## config.mk

```make
export PLATFORM = ihp-sg13g2
export DESIGN_NAME = regfile_dump_reader
export DESIGN_NICKNAME = d
export VERILOG_FILES = /design/src/rtl/regfile_dump_reader.sv
export SDC_FILE = /design/constraint.sdc
export NUM_CORES = 1
export LEC_CHECK = 0
export BUFFER_PORTS_ARGS = -buffer_cell sg13g2_buf_2
export CORE_UTILIZATION = 50
export DETAILED_ROUTE_END_ITERATION = 10
export GPL_TIMING_DRIVEN = 0
export PLACE_DENSITY = 0.75
export SLEW_MARGIN = 15
export SYNTH_ARGS = -nofsm -noshare
export SYNTH_HDL_FRONTEND = slang
export SYNTH_SLANG_ARGS = --single-unit
```

## constraint.sdc

```tcl
create_clock -name clk -period 1.1 [get_ports clk]
set_clock_uncertainty 0.1 [all_clocks]
set_input_delay 0.22 -clock clk [delete_from_list [all_inputs] [get_ports clk]]
set_output_delay 0.22 -clock clk [all_outputs]
set_load 0.01 [all_outputs]
```

## src/rtl/regfile_dump_reader.sv

```systemverilog
// Debug readout engine for the 32x32 register file.
// On start it walks [first_idx..last_idx], reads each register through the
// gated read port and streams every word as 4 bytes, LSB first, on a
// valid/ready byte interface.
module regfile_dump_reader #(
  parameter int NUM_REGS = 32,
  parameter int IDX_W    = 5,
  parameter int DATA_W   = 32
) (
  input  logic              clk,
  input  logic              rst_n,
  input  logic              start,
  input  logic [IDX_W-1:0]  first_idx,
  input  logic [IDX_W-1:0]  last_idx,
  output logic              rf_rd_en,
  output logic [IDX_W-1:0]  rf_addr,
  input  logic [DATA_W-1:0] rf_rdata,
  output logic [7:0]        out_data,
  output logic              out_valid,
  input  logic              out_ready,
  output logic              out_last,
  output logic              busy,
  output logic              done,
  output logic              err
);

  localparam int NUM_BYTES = DATA_W / 8;
  // One bit wider than the index so NUM_REGS itself is representable.
  localparam logic [IDX_W:0] NUM_REGS_W = (IDX_W+1)'(NUM_REGS);

  typedef enum logic [1:0] {IDLE, READ, SEND, FIN} state_t;

  state_t             state_reg, state_next;
  logic [IDX_W-1:0]   cur_idx_reg, cur_idx_next;
  logic [IDX_W-1:0]   last_idx_reg, last_idx_next;
  logic [1:0]         byte_cnt_reg, byte_cnt_next;
  logic [DATA_W-1:0]  shift_reg, shift_next;
  logic [DATA_W-1:0]  shift_dn;
  logic               err_reg, err_next;
  logic               range_ok;
  logic               last_byte;
  logic               last_reg_sel;

  assign range_ok     = (first_idx <= last_idx) && ({1'b0, last_idx} < NUM_REGS_W);
  assign last_byte    = (byte_cnt_reg == 2'd3);
  assign last_reg_sel = (cur_idx_reg == last_idx_reg);

  // Shift-down-by-one-byte path: each lane takes the lane above it, top lane fills with 0.
  genvar gi;
  generate
    for (gi = 0; gi < NUM_BYTES; gi++) begin : g_lane
      if (gi == NUM_BYTES - 1) begin : g_top
        assign shift_dn[gi*8 +: 8] = 8'h00;
      end else begin : g_mid
        assign shift_dn[gi*8 +: 8] = shift_reg[(gi+1)*8 +: 8];
      end
    end
  endgenerate

  // State and datapath registers; async reset abandons any dump in progress.
  always_ff @(posedge clk or negedge rst_n) begin
    if (!rst_n) begin
      state_reg    <= IDLE;
      cur_idx_reg  <= '0;
      last_idx_reg <= '0;
      byte_cnt_reg <= '0;
      shift_reg    <= '0;
      err_reg      <= 1'b0;
    end else begin
      state_reg    <= state_next;
      cur_idx_reg  <= cur_idx_next;
      last_idx_reg <= last_idx_next;
      byte_cnt_reg <= byte_cnt_next;
      shift_reg    <= shift_next;
      err_reg      <= err_next;
    end
  end

  // Next-state logic: range check on start, one-cycle read, byte handshakes, finish pulse.
  always_comb begin
    state_next    = state_reg;
    cur_idx_next  = cur_idx_reg;
    last_idx_next = last_idx_reg;
    byte_cnt_next = byte_cnt_reg;
    shift_next    = shift_reg;
    err_next      = 1'b0;
    case (state_reg)
      IDLE: begin
        if (start) begin
          if (range_ok) begin
            cur_idx_next  = first_idx;
            last_idx_next = last_idx;
            state_next    = READ;
          end else begin
            err_next = 1'b1;
          end
        end
      end
      READ: begin
        shift_next    = rf_rdata;
        byte_cnt_next = 2'd0;
        state_next    = SEND;
      end
      SEND: begin
        if (out_ready) begin
          shift_next    = shift_dn;
          byte_cnt_next = byte_cnt_reg + 2'd1;
          if (last_byte) begin
            if (last_reg_sel) begin
              state_next = FIN;
            end else begin
              cur_idx_next = cur_idx_reg + 1'b1;
              state_next   = READ;
            end
          end
        end
      end
      FIN: begin
        state_next = IDLE;
      end
      default: begin
        state_next = IDLE;
      end
    endcase
  end

  // The read address simply follows the current index, so it holds between reads.
  assign rf_rd_en  = (state_reg == READ);
  assign rf_addr   = cur_idx_reg;
  assign out_valid = (state_reg == SEND);
  assign out_data  = out_valid ? shift_reg[7:0] : 8'h00;
  assign out_last  = out_valid && last_byte && last_reg_sel;
  assign busy      = (state_reg != IDLE);
  assign done      = (state_reg == FIN);
  assign err       = err_reg;

endmodule

```

==> results, run 1 <==
- The flow ran to the end, but the final reports show violations.
- The final reports fail on negative setup slack.
- The slew at the pin with the worst max-slew slack is 0.258 ns.
- sg13g2_dfrbpq_1 takes more of the synthesized area than any other cell.
- The number of cell rows is 25.
- The capturing element type of the critical path is a primary output.
- Once detail routing completed, the nets flagged for antenna violations numbered 0.
- In the global route stage, Metal3 resource usage came out at 13.0%.
- Setup violations remaining at the end of the flow were counted as 58.
- Across the run, the number of max-cap violations was 0.
- The most common cell in the synthesized netlist is sg13g2_mux2_1.
- Once routing completed, OpenROAD measured the worst setup slack at -0.293 ns.
- The area growth from synthesis to layout is 39.9%.
- The post-synthesis register bit count is 47.
- Headroom to the max-slew limit came out at 89.7%.
- The non-filler instance count after layout is approximately 390.
- Global routing used 8.69% of the available tracks across all layers.
- In this run the static leakage power is between 200 and 250 nW.
- By area the synthesized netlist is led by sg13g2_dfrbpq_1, sg13g2_mux2_1, sg13g2_a22oi_1, sg13g2_nand4_1, sg13g2_and2_1.
- Summing every instance area after synthesis gives roughly 4800 µm².
- The die covers around 18,000 µm².
- The class of the tightest hold or removal check is primary input to register.
- The final cell area excluding filler cells is between 6000 and 7000 µm².
- The critical path start-end classification is register to primary output.
- The final count of hold timing violations is 0.
- The vertical die dimension is around 130 µm.
- The number of max-fanout violations in the final report is 0.
- Averaged over all synthesized cells, the footprint is 17.9 µm².
- After the first detailed-routing iteration, the DRC count stood at about 190.
- The synthesized netlist devotes less than 1% of its cell area to XOR and XNOR gates.
- The synthesized-area fraction occupied by and/or/nand/nor cells is 16.8%.
- Data arrives at the worst endpoint at between 1 and 1.5 ns.
- The placed instance count is roughly 350.
- The main combinational cell family by area after synthesis is multiplexers.
- The post-route netlist has 34.0% of its cells at a drive strength greater than 1.
- The via count is approximately 2.5k.
- Summed over all nets, the half-perimeter wirelength after detailed placement is 8090 µm.
- The via density per instance is 6.28.
- The top cell type by area accounts for between 40% and 50% of the synthesized area.
- The routability-driven placement congestion ratio is between 0.5 and 0.6.
- The number of antenna violations at the first check in global routing is 0.
- The final-layout fill cell count is 377.
- VDD sags by at most roughly 14 mV.
- The total detailed-routing wirelength is between 10,000 and 15,000 µm.
- The sort of element at the start of the critical path is a register.
- Sequential cells were found to cover between 40% and 50% of the synthesized design area.
- The per-cell routed wire length is ~29 µm.
- The share of cell area taken by muxes after synthesis is a little under a fifth.
- Global routing used less than 1% of the available Metal4 tracks.
- After technology mapping, the gate count stands at approximately 270.
- TritonCTS created 9 clock buffers.
- After global routing, the most crowded layer is Metal2.
- Setup repair after global routing could not meet its margin everywhere.
- The setup total negative slack is -10.90 ns.
- Along the worst path, the maximum fanout reaches 3.
- The final standard cell utilization of the core is about 73%.
- By count the netlist is led by sg13g2_mux2_1, sg13g2_dfrbpq_1, sg13g2_inv_1, sg13g2_a22oi_1.
- Based on the critical path, the design can be clocked at up to roughly 720 MHz.
- TritonCTS built the clock tree.
- The root buffer cell is sg13g2_buf_4.
- The first global-routing pass estimated ~17,000 µm of wire.
- The horizontal die dimension is roughly 130 µm.
- The insertion delay to the later sink of the worst-skew pair is ~0.23 ns.
- The placeable core area is between 9000 and 10,000 µm².
- For this run, the detailed router's first-pass iteration total came to 4.
- The register with the most flip-flops in the layout has 32 of them.
- The tree built by TritonCTS fans out to 47 sinks.
- The number of well taps is 0.
- Input and output buffers added on the ports amount to 64.
- The synthesized net count is between 300 and 400.
- The power density of the placed cells is 1270 nW/µm².
- The final max-slew violation count is 0.
- The overflow left after global routing is 0.
- The clock transition at the register clock pins on the worst setup and hold paths after CTS is 0.05 ns.
- For this run, the leading register cell type out of synthesis is sg13g2_dfrbpq_1.
- The minimum period implied by the final worst setup slack is 1.39 ns.
- Pin placement for this block handled 65 I/O pins.
- 0 antenna diodes ended up in the layout.
- The number of distinct library cells after synthesis is 30.
- The cell area after placement is ~5600 µm².
- The worst setup timing slack at the placement stage is -0.542 ns.
- The net count of the finished layout is roughly 440.
- The initial utilization of the core area, before any placement, comes to a little over half.
- Data on the critical path is required at its endpoint by about 0.8 ns.
- Entering global routing, the biggest net connects 9 pins.
- The synthesized-area fraction occupied by ao, oa, aoi and oai cells is 10.0%.
- Global routing used a little under a quarter of the available Metal2 tracks.
- The number of buffers on the longest clock path is 2.
- The number of synthesis warnings is 1.
- The remaining design rule violation count is 0.
- The via count of the first global-routing pass is 2,490.
- In the finished design, the share of the clock period the worst path needs comes to 127%.
- The number of levels the H-tree was split into is 3.
## final cells by class
type / instances / area [µm²] / share of cell area [%]
Timing Repair Buffer: 116 / 1530 / 22.8
Multi-Input combinational cell: 184 / 2260 / 33.5
Inverter: 22 / 134 / 1.99
Sequential cell: 47 / 2310 / 34.3
Clock inverter: 1 / 5.44 / 0.0808
Buffer: 15 / 365 / 5.41
Clock buffer: 9 / 131 / 1.94
## metrics by stage
stage	hold slack [ns]	power [mW]
CTS	0.0712	7.95
floorplan	0.177	5.49
global placement	0.187	6.08
finish	0.0782	8.55
detailed placement	0.194	6.28
global route	0.0597	8.94
## final timing paths
check                                           from  depth (start not counted)                     endpoint  slack, ns
max                         state_reg[0]$_DFFE_PN0P_                          6                     out_last      -0.29
min                                     rf_rdata[31]                          3    shift_reg[31]$_DFFE_PN0P_       0.08
max reg2reg                 state_reg[0]$_DFFE_PN0P_                         11  last_idx_reg[3]$_DFFE_PN0P_      -0.28
min reg2reg                shift_reg[31]$_DFFE_PN0P_                          2    shift_reg[31]$_DFFE_PN0P_       0.21
max in group asynchronous                      rst_n                          4     shift_reg[0]$_DFFE_PN0P_       0.06
min in group asynchronous                      rst_n                          2  last_idx_reg[0]$_DFFE_PN0P_       0.22
## metal layers
metal / share of wire, % / wire, µm
Metal2: 55 / 6330
Metal5: 0.17 / 20
Metal4: 4.1 / 473
Metal3: 40 / 4610
## critical path: stages, from the launching register on
cell and delay, ns:
sg13g2_dfrbpq_2 0.20, sg13g2_nand2b_2 0.12, sg13g2_buf_8 0.10, sg13g2_inv_8 0.03, sg13g2_nand3_1 0.11, sg13g2_nor4_2 0.16, sg13g2_buf_2 0.12
## kinds of logic (layout without fill, tap and decap cells)
kind of cell | after synthesis | count (layout)
buf+inv | 38 | 163
xor+xnor | 3 | 3
simple gates | 87 | 87
compound gates | 45 | 45
flops | 47 | 47
mux | 49 | 49
## repair_timing
item                                    in CTS  in global routing
setup buffers                               25                 15
resized for setup                           63                 39
pin swaps                                   19                 11
endpoints found under the setup margin      66                 66
hold endpoints to repair                     0                  0
hold buffers                                 0                  0
## layout by cell type, fill, tap and decap left out, drive strengths merged
| cell | synthesis | layout |
|---|---|---|
| and4 | 2 | 2 |
| a21o | 7 | 7 |
| a22oi | 18 | 18 |
| nor4 | 1 | 1 |
| or3 | 1 | 1 |
| and3 | 1 | 1 |
| nand2 | 16 | 16 |
| nand3b | 1 | 1 |
| buf | 16 | 140 |
| and2 | 14 | 14 |
| xnor2 | 3 | 3 |
| nand3 | 8 | 8 |
| mux2 | 49 | 49 |
| nor2 | 5 | 5 |
| dfrbpq | 47 | 47 |
| or2 | 1 | 1 |
| nand2b | 12 | 12 |
| nor3 | 3 | 3 |
| inv | 22 | 23 |
| a221oi | 2 | 2 |
| nand4 | 16 | 16 |
| o21ai | 9 | 9 |
| nor2b | 6 | 6 |
| a21oi | 9 | 9 |
## power breakdown
part | internal, mW | switching [mW]
sequential | 3.37 | 0.383
combinational | 2.66 | 1.45
clock | 0.304 | 0.375
No activity file was read; power rests on OpenSTA's default activity.
==> run 2, diff against run 1 <==
--- a/config.mk
+++ b/config.mk
@@ -10,6 +10,7 @@
 export DETAILED_ROUTE_END_ITERATION = 10
 export GPL_TIMING_DRIVEN = 0
 export PLACE_DENSITY = 0.75
+export REMOVE_ABC_BUFFERS = 1
 export SLEW_MARGIN = 15
 export SYNTH_ARGS = -nofsm -noshare
 export SYNTH_HDL_FRONTEND = slang
==> run 2 against run 1 <==
  * Largest cell class unchanged
  * Sequential share of layout area increased by 2.0 points
  * Clock-buffer cell count unchanged
  * Highest routed layer is now Metal4
  * The run still ends with negative setup slack unresolved
  * Combinational power decreased by 17%
==> results, run 2 (synthesized netlist as in run 1, its figures left out) <==
- The run finished, with violations left.
- The final reports fail on negative setup slack.
- After legalization and detailed placement, the total HPWL measured between 7000 and 8000 µm.
- The via count of the first global-routing pass is approximately 2.5k.
- The die covers 17,700 µm².
- The total power after layout is 7.82 mW.
- After detailed routing, the average wire length per cell comes to around 27 µm.
- The flip-flop count of the largest register after layout is 32.
- At the pin with the least slew margin, the transition time is 0.253 ns.
- Setup repair after global routing could not meet its margin everywhere.
- The global-route usage over all layers is approximately 8.4%.
- Relative to the synthesized area, the layout overhead comes to 32.0%.
- The period utilization is 137%.
- The reg-to-reg startpoint is state_reg[0]$_DFFE_PN0P_.
- The smallest clock period supported by the final layout is computed as ~1.5 ns.
- The final-layout fill cell count is between 400 and 500.
- Across the placement rows, the number of tap cells is 0.
- The net count reported at finish is around 450.
- The root buffer cell chosen for the clock tree is sg13g2_buf_4.
- Across the run, the number of max-cap violations was 0.
- The global-route wire length before repair is ~16,000 µm.
- The number of cells on the worst reg-to-reg path is 12.
- Summed over all cells, the static leakage comes to 229 nW.
- The routed layout has between 2k and 2.5k vias.
- The clock reaches the later pin of the worst-skew pair after 0.23 ns.
- Setup slack on the worst reg-to-reg path comes out at -0.36 ns.
- The vertical die dimension is between 100 and 150 µm.
- Clock tree synthesis inserted a total of 9 buffers.
- The number of antenna violations at the first check in global routing is 0.
- The critical path start-end classification is register to primary output.
- The cell area after placement is about 5400 µm².
- The capturing element type of the critical path is a primary output.
- The min-delay analysis places its worst path in the category primary input to register.
- The count of port buffers added during placement is 64.
- The worst IR drop on VDD is about 14 mV.
- Leaving out fill and tap cells, the most frequent cells in the layout are sg13g2_buf_2, sg13g2_mux2_1, sg13g2_dfrbpq_1, sg13g2_buf_1, sg13g2_inv_1.
- The last element of the critical path is out_last.
- The signal arrival time at the worst endpoint is between 1 and 1.5 ns.
- In this run the worst setup path begins at state_reg[0]$_DFFE_PN0P_.
- The worst setup path is launched from a register.
- After clock tree synthesis, the clock-pin slew on the worst setup and hold paths is approximately 0.050 ns.
- In this run the remaining antenna-violating nets after routing total 0.
- In this run the critical register-to-register path is captured at shift_reg[13]$_DFFE_PN0P_.
- After global routing the overflow that remains totals 0.
- The final cell area excluding filler cells is 6360 µm².
- For this design, the sink count on the clock tree is between 40 and 50.
- In this run the tightest slew margin relative to its limit is approximately nine tenths.
- The routability-driven placement congestion ratio is approximately 0.5.
- Entering global routing, the biggest net connects 9 pins.
- The iteration-0 DRC count of the detailed router is 180.
- Timing would allow up to around 660 MHz.
- The final count of hold timing violations is 0.
- For this run, design rule violations remaining after detail routing come to 0.
- For this design the ratio of total power to cell area is 1230 nW/µm².
- The final max-slew violation count is 0.
- The total detailed-routing wirelength is ~11,000 µm.
- The via density per instance is just over 6.
- between 60 and 70 I/O pins were placed.
- Of all nets on the critical path, the largest fanout is 2.
- Setup slack on the critical path of the routed design comes to -0.404 ns.
- Data on the critical path is required at its endpoint by 0.78 ns.
- The horizontal die dimension is around 130 µm.
- Setup violations remaining at the end of the flow were counted as 58.
- In this run the deepest clock path goes through 2 buffers.
- The first-pass iteration count of the detailed router is 4.
- The number of max-fanout violations in the final report was 0.
- The library cell used most frequently in the layout, excluding fill and tap cells, is sg13g2_buf_2.
- The placeable core area is roughly 9000 µm².
- Cells with a size suffix above 1 make up between 20% and 30% of the layout.
- The initial core utilization is around 52%.
- The number of inserted diodes is 0.
- The H-tree generated during clock tree synthesis spans 3 levels.
- In this run the core area contains 25 standard-cell rows.
- The TritonCTS clock tree is built.
[run 2: cell types whose count changed in the layout (fill, tap and decap cells not counted), sizes merged]
cell  delta
buf      +6
[run 2: worst min-delay path by stage]
stage                                    startpoint                        end  slack [ns]  cells past startpoint
after detailed placement  shift_reg[31]$_DFFE_PN0P_  shift_reg[31]$_DFFE_PN0P_        0.19                      2
after CTS                              rf_rdata[25]  shift_reg[25]$_DFFE_PN0P_        0.07                      3
after global routing                          rst_n     rf_addr[3]$_DFFE_PN0P_        0.06                      1
final                                  rf_rdata[31]  shift_reg[31]$_DFFE_PN0P_        0.08                      3
after global placement    shift_reg[30]$_DFFE_PN0P_  shift_reg[30]$_DFFE_PN0P_        0.19                      2
after floorplan           shift_reg[24]$_DFFE_PN0P_  shift_reg[24]$_DFFE_PN0P_        0.18                      2
[run 2: layout make-up]
type	instances	area, µm²	share of cell area, %
Clock inverter	1	5.44	0.0856
Multi-Input combinational cell	184	2250	35.5
Clock buffer	9	131	2.06
Timing Repair Buffer	137	1530	24.1
Sequential cell	47	2300	36.3
Inverter	22	132	2.08
[run 2: what timing repair did]
action,CTS,global route
setup buffers,32,20
setup endpoints to repair,56,58
resized for setup,53,19
hold buffers,0,0
pin swaps,10,15
[run 2: layer usage]
metal	vias up	wire length (µm)	global-route usage (%)
Metal1	1262	-	-
Metal2	1122	6140	23.1
Metal3	84	4310	11.9
Metal4	0	388	0
Metal5	-	0	0
[run 2: where the power goes]
part / switching [mW] / internal [mW]
clock network: 0.369 / 0.304
registers: 0.365 / 3.36
logic: 1.32 / 2.09
[run 2: worst max-delay path, cell delays in order (launching register included)]
cell	delay, ns
sg13g2_dfrbpq_2	0.20
sg13g2_buf_8	0.07
sg13g2_nand2b_2	0.13
sg13g2_buf_8	0.11
sg13g2_inv_8	0.02
sg13g2_buf_8	0.06
sg13g2_nand3_1	0.10
sg13g2_nor4_2	0.16
sg13g2_buf_2	0.12
[run 2: through the flow]
stage	instances	hold WS (ns)	utilization [%]	setup TNS (ns)	setup slack [ns]
3_5_place_dp	344	0.191	58.9	-36.15	-0.988
6_report	400	0.0837	69.0	-16.84	-0.404
5_1_grt	400	0.0588	69.0	-20.24	-0.501
3_3_place_gp	317	0.187	56.8	-74.22	-1.58
4_1_cts	384	0.0702	66.9	-16.63	-0.408
2_1_floorplan	253	0.177	-	-40.35	-0.907
==> run 3, diff against run 2 <==
--- a/config.mk
+++ b/config.mk
@@ -6,7 +6,9 @@
 export NUM_CORES = 1
 export LEC_CHECK = 0
 export BUFFER_PORTS_ARGS = -buffer_cell sg13g2_buf_2
-export CORE_UTILIZATION = 50
+export CELL_PAD_IN_SITES_DETAIL_PLACEMENT = 0
+export CELL_PAD_IN_SITES_GLOBAL_PLACEMENT = 2
+export CORE_UTILIZATION = 33
 export DETAILED_ROUTE_END_ITERATION = 10
 export GPL_TIMING_DRIVEN = 0
 export PLACE_DENSITY = 0.75
==> run 3 against run 2 <==
  * First-iteration DRC count down 41%
  * Critical path depth stayed put
  * The run still ends with negative setup slack unresolved
  * Hold slack worse by 0.0030 ns
  * Largest power group is now combinational cells
==> results, run 3 (synthesized netlist as in run 1, its figures left out) <==
- The run finished, with violations left.
- The checks that failed: negative setup slack.
- The sum of net half-perimeters after detailed placement is between 7000 and 8000 µm.
- Leaving out fill and tap cells, the most frequent cell in the layout is sg13g2_buf_2.
- VDD sags by at most about 19 mV.
- The remaining antenna violation count after routing is 0.
- The power density of the placed cells is 1250 nW/µm².
- Net switching is 25.7% of the power.
- Row generation in the floorplan step produced 31 rows.
- For the finished layout, the period the worst path requires is 1.52 ns.
- Clock-pin slew was measured on the worst setup and hold paths at 0.05 ns.
- The congestion estimate from routability-driven global placement came to 0.479.
- The switching power is 2.12 mW.
- The signal on the critical path passes through nand2b_1 > buf_8 > buf_16 > inv_8 > buf_16 > nand3_1 > nor4_2 > buf_2.
- The number of levels the H-tree was split into is 3.
- The later pin in the worst-skew pair is clocked with a latency of about 0.23 ns.
- The worst setup path is of the register to primary output kind.
- In this run the count of I/O pins placed on the die edge is 65.
- Setup repair after global routing could not meet its margin everywhere.
- The final count of hold timing violations is 0.
- The final number of setup-violating endpoints is 57.
- The fraction of power consumed by the clock network is 8.3%.
- The internal power of the cells totals about 6.1 mW.
- Counting cells, the worst reg-to-reg path comes to 11.
- The number of antenna violations at the first check in global routing is 0.
- The combinational share of power is a little under half.
- The number of placed instances, taps included, is 344.
- The number of buffers on the longest clock path is 2.
- The clock sink total is 47.
- In this run the critical register-to-register path is captured at rf_addr[2]$_DFFE_PN0P_.
- The TritonCTS clock tree is built.
- The floorplan step set the die height to ~160 µm.
- The share of cells above drive strength 1 is approximately a third.
- The top fanout value on the critical path is 4.
- In this run the standard cell core region covers around 14,000 µm².
- For this configuration, the core starts out at a cell density of about 34%.
- The leakage power figure is between 500 and 600 nW.
- The tree is rooted in a sg13g2_buf_4.
- The final critical-path setup slack is -0.418 ns.
- Max-cap violations in this run came to 0.
- The slew at the pin with the worst max-slew slack is 0.247 ns.
- The worst register-to-register path has a setup slack of -0.40 ns.
- The critical path ends at out_last.
- The via density per instance is 6.00.
- The most prevalent standard cell on the critical path is sg13g2_buf_16.
- The sort of element at the start of the critical path is a register.
- On the worst path, the slowest cell contributes a delay of around 0.19 ns.
- The number of well taps is 0.
- The final max-slew violation count is 0.
- The iteration-0 DRC count of the detailed router is about 110.
- The part of the power in registers is 44.8%.
- In the layout the commonest cells are sg13g2_buf_2, sg13g2_mux2_1, sg13g2_dfrbpq_1, sg13g2_buf_1, sg13g2_inv_1.
- The hold buffer count at CTS is 0.
- The class of the tightest hold or removal check is primary input to register.
- The per-cell routed wire length is approximately 29 µm.
- The via count is 2,377.
- The number of inserted diodes is 0.
- The first TritonRoute pass finished after 4 iterations.
- Entering global routing, the biggest net connects 9 pins.
- The cell with the largest stage delay on the worst path is sg13g2_dfrbpq_2.
- The reg-to-reg startpoint is state_reg[0]$_DFFE_PN0P_.
- The signal arrival time at the worst endpoint is between 1 and 1.5 ns.
- The global-route usage over all layers is a little over 6%.
- The via count of the first global-routing pass is ~2.5k.
- Global routing finished with a remaining overflow of 0.
- After detailed routing, the number of remaining DRC violations is 0.
- The global-route wire length before repair is around 17,000 µm.
- Headroom to the max-slew limit came out at between 90% and 100%.
- Excluding fillers, the count of instances in the completed layout stands at 396.
- The number of max-fanout violations in the final report came to 0.
- Counting the buffers created by CTS gives 9.
- Relative to the synthesized area, the layout overhead comes to 36.7%.
- Derived from the worst setup path, the maximum achievable clock frequency is 659 MHz.
- In this run the worst setup path begins at state_reg[0]$_DFFE_PN0P_.
- Buffers placed on the I/O ports in this run total 64.
- The final critical path takes up 138% of the cycle.
- The design draws 8.26 mW.
- At the placement stage, the worst setup path has a slack of -0.793 ns.
- The source of the worst hold timing path is rf_rdata[25].
- The capturing element type of the critical path is a primary output.
- The overall die area is between 20,000 and 25,000 µm².
- The total detailed-routing wirelength is 11,400 µm.
- The floorplan step set the die width to about 160 µm.
- For this run, the post-layout net count is between 400 and 500.
- The register with the most flip-flops in the layout has 32 of them.
- The worst path required time is between 0.7 and 0.8 ns.
- The final standard cell utilization of the core is a little under half.
[run 3: cell count changes in the layout (fill, tap and decap cells not counted), moves of 2 or more]
cell            delta
sg13g2_nand2_1     -2
sg13g2_nand2_2     +2
sg13g2_buf_2       +2
sg13g2_buf_1      -13
sg13g2_buf_16      +6
[run 3: worst min path at each step]
stage | cells after the start | end | slack (ns)
4_1_cts | 3 | shift_reg[25]$_DFFE_PN0P_ | 0.07
5_1_grt | 3 | shift_reg[26]$_DFFE_PN0P_ | 0.07
3_5_place_dp | 2 | shift_reg[25]$_DFFE_PN0P_ | 0.19
2_1_floorplan | 2 | shift_reg[24]$_DFFE_PN0P_ | 0.18
3_3_place_gp | 2 | shift_reg[25]$_DFFE_PN0P_ | 0.19
6_report | 3 | shift_reg[25]$_DFFE_PN0P_ | 0.08
[run 3: power groups by stage]
stage / Sequential, mW / Clock [mW] / Combinational [mW]
6_report: 3.70 / 0.685 / 3.87
5_1_grt: 3.77 / 0.767 / 4.14
4_1_cts: 3.70 / 0.701 / 3.53
3_5_place_dp: 3.74 / 0 / 2.40
3_3_place_gp: 3.73 / 0 / 2.34
2_1_floorplan: 3.65 / 0 / 1.74
[run 3: routing by layer]
metal | wire [µm] | track usage [%] | share of wire [%] | vias up
Metal1 | - | - | - | 1244
Metal2 | 6630 | 16.1 | 58 | 1083
Metal3 | 4550 | 9.13 | 40 | 50
Metal4 | 204 | 0 | 1.8 | 0
Metal5 | 0 | 0 | 0 | -
[run 3: area by class of cell]
class                           count  area, µm²
Inverter                           22        132
Fill cell                         852       7530
Clock buffer                        9        131
Clock inverter                      1       5.44
Multi-Input combinational cell    184       2260
Sequential cell                    47       2310
Timing Repair Buffer              133       1750
[run 3: worst max-delay path: cells and delay by family, from the launching register on]
family	cells	cell delay [ns]
DFF	1	0.19
buffers and inverters	5	0.39
and+or+nand+nor	3	0.38
[run 3: metrics by stage]
| step | area (µm²) | hold WS (ns) | setup TNS [ns] |
|---|---|---|---|
| floorplan | 4650 | 0.177 | -40.35 |
| global placement | 5230 | 0.188 | -83.63 |
| detailed placement | 5430 | 0.192 | -33.25 |
| CTS | 6380 | 0.0702 | -10.52 |
| global route | 6580 | 0.0672 | -16.92 |
| finish | 6580 | 0.0807 | -13.53 |
[run 3: timing repair]
action | 4_1_cts | 5_1_grt
setup buffers | 42 | 13
pin swaps | 17 | 17
setup endpoints to repair | 73 | 58
gates resized for setup | 71 | 33
endpoints found under the hold margin | 0 | 0
